[config.mk]
export PLATFORM = ihp-sg13g2
export DESIGN_NAME = axis_eth_tx_framer
export DESIGN_NICKNAME = d
export VERILOG_FILES = /design/src/rtl/eth_pkg.sv /design/src/rtl/eth_crc32.sv /design/src/rtl/axis_eth_tx_framer.sv
export SDC_FILE = /design/constraint.sdc
export NUM_CORES = 1
export LEC_CHECK = 0
export BUFFER_PORTS_ARGS = -buffer_cell sg13g2_buf_2
export CAP_MARGIN = 20
export CORE_MARGIN = 24
export CORE_UTILIZATION = 51
export CTS_CLUSTER_DIAMETER = 80
export CTS_CLUSTER_SIZE = 5
export DETAILED_ROUTE_END_ITERATION = 6
export PLACE_DENSITY = 0.71
export SYNTH_ARGS = -nofsm -noshare
export SYNTH_HDL_FRONTEND = slang
export SYNTH_SLANG_ARGS = --single-unit
[constraint.sdc]
create_clock -name clk -period 1.95 [get_ports clk]
set_input_delay 0 -clock clk [delete_from_list [all_inputs] [get_ports clk]]
set_output_delay 0 -clock clk [all_outputs]
set_load 0.1 [all_outputs]
[src/rtl/eth_pkg.sv]
// Shared Ethernet definitions for the TX framer and the RX checker.
package eth_pkg;

  typedef enum logic [2:0] {
    IDLE, PRE, SFD, PAY, PAD, FCS, IFG, DRAIN
  } eth_state_e;

  localparam logic [7:0]  ETH_PREAMBLE = 8'h55;
  localparam logic [7:0]  ETH_SFD      = 8'hD5;
  localparam logic [31:0] CRC_POLY     = 32'hEDB88320;
  localparam logic [31:0] CRC_INIT     = 32'hFFFFFFFF;

  // Reflected CRC-32 advanced by one byte, data bits consumed LSB first.
  function automatic logic [31:0] crc32_byte(input logic [31:0] crc, input logic [7:0] data);
    logic [31:0] c;
    c = crc ^ {24'h0, data};
    for (int i = 0; i < 8; i++)
      c = c[0] ? ((c >> 1) ^ CRC_POLY) : (c >> 1);
    return c;
  endfunction

endpackage

[src/rtl/eth_crc32.sv]
// Running IEEE 802.3 CRC register; fcs is the complemented value sent on the wire.
module eth_crc32
  import eth_pkg::*;
(
  input  logic        clk,
  input  logic        rst_n,
  input  logic        clr,
  input  logic        en,
  input  logic        frz,
  input  logic [7:0]  data,
  output logic [31:0] fcs
);

  logic [31:0] crc;

  // Clear wins over update; freeze holds the value while the FCS is shifted out.
  always_ff @(posedge clk) begin
    if (!rst_n || clr)  crc <= CRC_INIT;
    else if (en && !frz) crc <= crc32_byte(crc, data);
  end

  assign fcs = ~crc;

endmodule

[src/rtl/axis_eth_tx_framer.sv]
// Byte-wide Ethernet TX framer: preamble, SFD, payload, pad, FCS, inter-frame gap.
module axis_eth_tx_framer
  import eth_pkg::*;
#(
  parameter int PREAMBLE_BYTES = 7,
  parameter int MIN_PAYLOAD    = 60,
  parameter int MAX_PAYLOAD    = 1514,
  parameter int IFG_BYTES      = 12
) (
  input  logic       clk,
  input  logic       rst_n,
  input  logic [7:0] s_axis_tdata,
  input  logic       s_axis_tvalid,
  input  logic       s_axis_tlast,
  output logic       s_axis_tready,
  output logic [7:0] tx_data,
  output logic       tx_en,
  output logic       tx_err,
  input  logic       tx_ready,
  output logic       busy,
  output logic       frame_done,
  output logic       frame_abort
);

  localparam int            CW       = $clog2(MAX_PAYLOAD + 1);
  localparam logic [CW-1:0] MAX_C    = CW'(MAX_PAYLOAD);
  localparam logic [CW-1:0] MIN_C    = CW'(MIN_PAYLOAD);
  localparam logic [3:0]    PRE_LAST = 4'(PREAMBLE_BYTES - 1);
  localparam logic [3:0]    IFG_LAST = 4'(IFG_BYTES - 1);

  eth_state_e    state, state_nx;
  logic [CW-1:0] cnt, cnt_nx, cnt_inc;
  logic [3:0]    sc, sc_nx;          // preamble / FCS / IFG byte index
  logic          done_nx, abort_nx;
  logic          crc_clr, crc_en, crc_frz;
  logic [7:0]    crc_d;
  logic [31:0]   fcs;

  assign cnt_inc = cnt + CW'(1);
  assign busy    = (state != IDLE);

  eth_crc32 u_crc (
    .clk   (clk),
    .rst_n (rst_n),
    .clr   (crc_clr),
    .en    (crc_en),
    .frz   (crc_frz),
    .data  (crc_d),
    .fcs   (fcs)
  );

  // State, counters and the registered status pulses.
  always_ff @(posedge clk) begin
    if (!rst_n) begin
      state       <= IDLE;
      cnt         <= '0;
      sc          <= '0;
      frame_done  <= 1'b0;
      frame_abort <= 1'b0;
    end else begin
      state       <= state_nx;
      cnt         <= cnt_nx;
      sc          <= sc_nx;
      frame_done  <= done_nx;
      frame_abort <= abort_nx;
    end
  end

  // Next state and outputs; everything advances only on tx_ready byte-times.
  always_comb begin
    state_nx      = state;
    cnt_nx        = cnt;
    sc_nx         = sc;
    tx_en         = 1'b0;
    tx_data       = 8'h00;
    tx_err        = 1'b0;
    s_axis_tready = 1'b0;
    done_nx       = 1'b0;
    abort_nx      = 1'b0;
    crc_clr       = 1'b0;
    crc_en        = 1'b0;
    crc_frz       = 1'b0;
    crc_d         = s_axis_tdata;
    case (state)
      IDLE: begin
        crc_clr = 1'b1;
        cnt_nx  = '0;
        sc_nx   = '0;
        if (s_axis_tvalid) state_nx = PRE;
      end
      PRE: begin
        tx_en   = 1'b1;
        tx_data = ETH_PREAMBLE;
        if (tx_ready) begin
          if (sc == PRE_LAST) begin
            sc_nx    = '0;
            state_nx = SFD;
          end else begin
            sc_nx = sc + 4'd1;
          end
        end
      end
      SFD: begin
        tx_en   = 1'b1;
        tx_data = ETH_SFD;
        if (tx_ready) state_nx = PAY;
      end
      PAY: begin
        tx_en         = 1'b1;
        tx_data       = s_axis_tdata;
        s_axis_tready = tx_ready & s_axis_tvalid;
        if (tx_ready && !s_axis_tvalid) begin
          // Underrun: burn this byte-time as a poisoned byte and drop the frame.
          tx_err   = 1'b1;
          tx_data  = 8'h00;
          abort_nx = 1'b1;
          state_nx = DRAIN;
        end else if (tx_ready) begin
          crc_en = 1'b1;
          cnt_nx = cnt_inc;
          if (cnt == MAX_C) begin
            // One byte past the limit; if it happens to be the last, nothing remains to drain.
            tx_err   = 1'b1;
            abort_nx = 1'b1;
            state_nx = s_axis_tlast ? IFG : DRAIN;
          end else if (s_axis_tlast) begin
            state_nx = (cnt_inc < MIN_C) ? PAD : FCS;
          end
        end
      end
      PAD: begin
        tx_en   = 1'b1;
        crc_d   = 8'h00;
        if (tx_ready) begin
          crc_en = 1'b1;
          cnt_nx = cnt_inc;
          if (cnt_inc == MIN_C) state_nx = FCS;
        end
      end
      FCS: begin
        tx_en   = 1'b1;
        crc_frz = 1'b1;
        tx_data = fcs[{sc[1:0], 3'b000} +: 8];
        if (tx_ready) begin
          if (sc == 4'd3) begin
            sc_nx    = '0;
            done_nx  = 1'b1;
            state_nx = IFG;
          end else begin
            sc_nx = sc + 4'd1;
          end
        end
      end
      IFG: begin
        if (tx_ready) begin
          if (sc == IFG_LAST) begin
            sc_nx    = '0;
            state_nx = IDLE;
          end else begin
            sc_nx = sc + 4'd1;
          end
        end
      end
      DRAIN: begin
        s_axis_tready = 1'b1;
        if (s_axis_tvalid && s_axis_tlast) state_nx = IFG;
      end
      default: state_nx = IDLE;
    endcase
  end

endmodule

==> results.md, run 1 <==
- Number of max-fanout violations in the final report: 0
- Internal power component: 2110 uW
- Maximum fanout along the worst path: 8
- Worst path setup slack after routing: 315 ps
- Sink Count: 52
- Final Hold Viols: 0
- Transition time at the pin with the least slew margin: 400 ps
- Fin crit share: 83.8%
- Total Die Area: 27,600 um2
- HPWL after DPL: 10,900 um
- Relative contribution of combinational cells to total power: 45.1%
- Routed wire per std cell: 23.8 um
- Router iterations before antenna repair: 4
- Pre-CTS setup slack: 350 ps
- Shortest clock period the worst path allows after layout: 1630 ps
- IO Count: 27
- Remaining global-route overflow: 0
- Count of mapped cells out of synthesis: 490
- Leakage component of the power: 0.373 uW
- Post-synth top area share: 35.8%
- Post-CTS setup repair buffer count: 0
- Most area-hungry cell type in the Yosys netlist: dfrbpq_1
- Total Routing Usage GR: 6.98%
- Die Ht: 166 um
- Number of DRC violations after detailed-routing iteration 0: 287
- Clock transition at the registers of the reported paths: 50 ps
- Net switching power of the design: 1330 uW
- Total of cells resized after clock tree synthesis: 0
- Core outline area: 13,400 um2
- Area growth from synthesis to layout: 10.7%
- TritonCTS clock tree: built
- Remaining number of nets flagged by the antenna check after routing: 0
- R2R setup slack: 320 ps
- Setup violators final: 0
- Clock latency at the later pin of the worst-skew pair: 240 ps
- Count of warnings emitted by yosys: 1
- Cell Area, Synth: 7110 um2
- Worst reg2reg path startpoint: state[1]$_SDFFE_PN0P_
- Share of final-layout standard cells stronger than drive strength 1: 6.68%
- Worst endpoint required time: 2050 ps
- Endpoint kind of the worst setup timing path: register
- Number of diodes added for antenna fixing: 0
- Worst slew margin relative to its limit: 84.0%
- Setup Crit Path Kind: register to register
- Via density per instance: 6.10
- CP Data Arrival Time: 1730 ps
- Switching Share: 38.7%
- X dimension of the die: 166 um
- Depth of the worst hold-timing path: 4
- Clock buffer depth: 2
- Depth of the most critical reg-to-reg path: 8
- Maximum vdd drop: 9.43 mV
- Count of buffers inserted at the top-level ports: 26
- Fin nets: 595
- Tapcells inserted: 0
- Power share of the sequential group: 42.6%
- Seq cells post-synth: 52
- Storage cell area: 2550 um2
- Number of fillers in the final layout: 768
- Power Density: 436 nW/um2
- Number of design rule violations left after detail routing: 0
- Initial standard-cell utilization of the core: 53.1%
- Clock network power share: 12.3%
- Fmax achieved: 0.612 GHz
- Flip-flop cell with the highest count after synthesis: dfrbpq_1
- Startpoint of the worst setup timing path: state[1]$_SDFFE_PN0P_
- Gp weighted congestion: 0.536
- Multi-input gate area in the final layout: 4110 um2
- Post-Route Skew: 6.40 ps
- Count of pins over their slew limit: 0
- Outcome: finished clean
- Number of placement rows: 30
- Final sum of negative setup slack: 0 ps
- Global-route wire length before repair: 22,800 um
- Largest net degree at the start of global routing: 9
- Main area contributors after synthesis: dfrbpq_1, xnor2_1, nand2_1, a21oi_1, nand3_1
- Hold EP: state[0]$_SDFFE_PN0P_
- Maximum level of the CTS H-tree: 3
- Startpoint type of the worst setup path: register
- Register area share after synthesis: 35.8%
- Clock tree root driver cell: buf_4
- Min-Delay Path Class: primary input to register
- Count of different cell masters after synthesis: 32
- Min-delay src: s_axis_tlast
- Number of maximum-capacitance constraint violations: 0
- Antenna violations before repair: 0
- End of the worst register-to-register path: u_crc.crc[24]$_SDFFE_PP1P_
- Most frequent cell after synthesis: nand2_1
- List of most frequent post-synthesis cells: nand2_1, xnor2_1, dfrbpq_1
- Final WL: 13,900 um
- TritonCTS Buffers: 9
- Via count of the first global-routing pass: 3,586
- Setup repair after global routing missed its margin: false
- Average instance area after synthesis: 14.5 um2
- Via Count: 3,565
what timing repair did:
item,in CTS,in global routing
hold buffers,3,0
endpoints found under the hold margin,5,0
endpoints found under the setup margin,0,0
worst max-delay path: stages, from the launching register on:
cell	delay (ps)
dfrbpq_1	250
nor2_2	120
buf_1	160
a21oi_1	110
xnor2_1	230
xnor2_1	190
xnor2_1	220
xnor2_1	120
o21ai_1	100
power by group through the flow:
| stage | sequential, uW | combinational, uW | clock [uW] |
|---|---|---|---|
| after floorplan | 1460 | 1290 | 0 |
| after CTS | 1460 | 1540 | 442 |
| final | 1470 | 1550 | 422 |
| after detailed placement | 1480 | 1530 | 0 |
| after global placement | 1480 | 1510 | 0 |
| after global routing | 1470 | 1680 | 478 |
cells in the final DEF, fill, tap and decap left out, types with 8 or more instances in the layout:
| cell type | count |
|---|---|
| nand3_1 | 36 |
| o21ai_1 | 36 |
| nor2_1 | 32 |
| buf_4 | 10 |
| tiehi | 52 |
| nand2b_1 | 8 |
| xor2_1 | 22 |
| mux4_1 | 8 |
| or2_1 | 12 |
| xnor2_1 | 59 |
| dfrbpq_1 | 52 |
| a221oi_1 | 8 |
| and2_1 | 8 |
| buf_2 | 27 |
| a21oi_1 | 36 |
| nand2_1 | 66 |
| inv_1 | 16 |
| buf_1 | 43 |
| nor3_1 | 12 |
flip-flops by register name, indices dropped and copies added (netlist names):
signal	count
cnt	11
frame_abort	1
frame_done	1
sc	4
state	3
u_crc.crc	32
worst max-delay path by stage:
stage / end / slack [ps] / depth (start not counted)
final: u_crc.crc[24]$_SDFFE_PP1P_ / 320 / 8
after global placement: u_crc.crc[21]$_SDFFE_PP1P_ / 370 / 8
after global routing: u_crc.crc[24]$_SDFFE_PP1P_ / 140 / 8
after floorplan: tx_data[4] / 240 / 5
after CTS: tx_data[6] / 300 / 6
after detailed placement: u_crc.crc[21]$_SDFFE_PP1P_ / 350 / 8
cell type report:
| cell class | instances | share of cell area (%) |
|---|---|---|
| clock buffer | 9 | 1.66 |
| clock inverter | 4 | 0.276 |
| inverter | 13 | 0.921 |
| multi-input combinational | 380 | 52.1 |
| sequential | 52 | 32.3 |
| tie | 52 | 4.79 |
| timing repair buffer | 74 | 7.88 |
routing by layer:
metal / GRT usage, % / wire length [um]
Metal4: 0.176 / 770
Metal2: 18.1 / 7090
Metal5: 0 / 33
Metal3: 10.5 / 5990
metrics by stage:
step	hold slack, ps	area, um2	cells	util [%]	power [uW]
4_1_cts	38.2	7880	584	58.8	3450
5_1_grt	48.3	7880	584	58.8	3630
3_5_place_dp	205	7670	568	57.3	3010
6_report	62.3	7880	584	58.8	3440
3_3_place_gp	201	7670	568	57.3	2990
2_1_floorplan	168	7480	541	-	2750
logic make-up (layout without fill, tap and decap cells):
| kind of cell | Yosys count | in the layout | share of synthesized area [%] |
|---|---|---|---|
| other | 1 | 52 | 0.102 |
| muxes | 10 | 10 | 4.80 |
| AOI/OAI and AO/OA | 86 | 86 | 11.8 |
| buffers and inverters | 57 | 100 | 6.35 |
| DFF | 52 | 52 | 35.8 |
| xor gates and xnor gates | 81 | 81 | 16.5 |
| and+or+nand+nor | 203 | 203 | 24.6 |
(Power assumes the default switching activity.)
==> run 2, diff against run 1 <==
- PLACE_DENSITY: 0.71 -> 0.74
- clock period: 1.95 -> 1.35 ns (I/O delays scaled with it)
==> run 2 against run 1 <==
  * Critical endpoint is now u_crc.crc[13]$_SDFFE_PP1P_
  * Highest routed layer is now Metal4
  * Sequential cell count stayed put
  * Register-to-register slack lost 400 ps
  * Non-clock buffer count is 55 higher
  * The flow now finishes with violations (setup timing)
==> results.md, run 2 (synthesis gave the netlist of run 1 again) <==
- TritonCTS clock tree: built
- Post-Route Skew: 10.1 ps
- TritonCTS Buffers: 9
- Transition time at the pin with the least slew margin: 336 ps
- Leakage component of the power: 0.339 uW
- Largest net degree at the start of global routing: 9
- HPWL after DPL: 11,700 um
- Core outline area: 13,400 um2
- Min-Delay Path Class: primary input to register
- Die Ht: 166 um
- Share of the core filled with cells: 65.9%
- Setup violators final: 16
- Routed wire per std cell: 23.8 um
- Gp weighted congestion: 0.528
- Maximum vdd drop: 8.60 mV
- Worst reg2reg path startpoint: state[1]$_SDFFE_PN0P_
- Via density per instance: 5.93
- Hold_ws: 60.9 ps
- Shortest clock period the worst path allows after layout: 1440 ps
- Min-delay src: tx_ready
- Clock transition at the registers of the reported paths: 50 ps
- Total Routing Usage GR: 7.42%
- Largest registers: u_crc.crc: 32 flops, cnt: 11 flops, sc: 4 flops
- Top library cells by usage in the layout, fill and taps aside: nand2_1, xnor2_1, buf_1, tiehi
- Setup Crit Path Kind: register to register
- Tapcells inserted: 0
- Startpoint type of the worst setup path: register
- Number of max-fanout violations in the final report: 0
- Flip-flop count of the largest register after layout: 32
- Remaining number of nets flagged by the antenna check after routing: 0
- Final Hold Viols: 0
- Fmax achieved: 0.695 GHz
- Worst path setup slack after routing: -89.1 ps
- Number of design rule violations left after detail routing: 0
- Clock buffer depth: 2
- Violations in the final reports: setup timing
- Worst slew margin relative to its limit: 86.6%
- Router iterations before antenna repair: 4
- Share of final-layout standard cells stronger than drive strength 1: 15.6%
- IO Count: 27
- Initial standard-cell utilization of the core: 53.1%
- Largest register by flop count: u_crc.crc
- Fin crit share: 107%
- Commonest non-fill, non-tap cell in the layout: nand2_1
- Remaining global-route overflow: 0
- Global-route wire length before repair: 24,400 um
- Number of diodes added for antenna fixing: 0
- Antenna violations before repair: 0
- Area growth from synthesis to layout: 24.1%
- Startpoint of the worst setup timing path: state[1]$_SDFFE_PN0P_
- Sink Count: 52
- Worst endpoint required time: 1470 ps
- Fin nets: 650
- Clock tree root driver cell: buf_4
- Final WL: 15,200 um
- Outcome: finished, violations left
- X dimension of the die: 166 um
- Total Die Area: 27,600 um2
- Total placed cells including tap cells: 605
- Via count of the first global-routing pass: 3,717
- Power Density: 658 nW/um2
- Number of fillers in the final layout: 691
- Setup repair after global routing missed its margin: true
- Clock latency at the later pin of the worst-skew pair: 240 ps
- CP Data Arrival Time: 1560 ps
- Count of pins over their slew limit: 0
- Number of placement rows: 30
- Maximum level of the CTS H-tree: 3
- Number of maximum-capacitance constraint violations: 0
- Count of buffers inserted at the top-level ports: 26
- Maximum fanout along the worst path: 6
- Number of DRC violations after detailed-routing iteration 0: 232
- Endpoint kind of the worst setup timing path: register
- Via Count: 3,791
- Final non-filler cell total: 639
==> run 2: cell count changes in the layout (fill, tap and decap cells not counted), moves of 6 or more <==
cell | before | now
buf_2 | 27 | 47
buf_16 | 0 | 6
buf_1 | 43 | 55
buf_8 | 0 | 11
buf_4 | 10 | 18
==> run 2: worst paths after layout <==
check / to / slack [ps] / cells after the start
max: u_crc.crc[13]$_SDFFE_PP1P_ / -90 / 8
min: frame_abort$_SDFF_PN0_ / 60 / 3
max reg2reg: u_crc.crc[13]$_SDFFE_PP1P_ / -90 / 8
min reg2reg: cnt[6]$_SDFFE_PN0P_ / 340 / 2
==> run 2: final cells by class <==
type	instances	area (um2)	area share, %
Multi-Input combinational cell	380	4160	47.1
Sequential cell	52	2560	29.0
Clock inverter	4	21.8	0.247
Inverter	13	74.4	0.843
Timing Repair Buffer	129	1500	17.0
Tie cell	52	377	4.28
Clock buffer	9	131	1.48
==> run 2: worst max-delay path: stages, from the launching register on <==
cell      delay (ps)
dfrbpq_2         200
or2_1            150
buf_4            100
o21ai_1          130
xor2_1           190
xnor2_1          130
xnor2_1          190
xor2_1           160
o21ai_1           70
==> run 2: per-layer routing <==
layer / share of wire [%] / routed length [um] / vias to the layer above / GRT usage (%)
Metal1: - / - / 1952 / -
Metal2: 54 / 8260 / 1684 / 20.4
Metal3: 39 / 5880 / 155 / 10.2
Metal5: 0 / 0 / - / 0
Metal4: 6.9 / 1050 / 0 / 0.256
==> run 2: through the flow <==
step                area (um2)  power, uW  setup TNS (ps)  setup WS, ps
global route              8820       6090           -3100          -161
CTS                       8570       5620            -209         -52.6
finish                    8820       5800            -465         -89.1
detailed placement        8200       4890            -268         -96.4
global placement          8200       4830           -53.3         -53.3
floorplan                 7560       4010           -1020          -200
==> run 2: report_power, final <==
group          internal (uW)  total (uW)  switching [uW]
sequential              2060        2110            52.8
clock                    255         612             356
combinational           1390        3080            1700
total                   3700        5800            2110
==> run 2: timing repair <==
action | CTS | global route
setup endpoints to repair | 25 | 56
pin swaps | 12 | 27
hold buffers | 1 | 0
setup buffers | 10 | 11
gates resized for setup | 22 | 35
endpoints found under the hold margin | 5 | 0
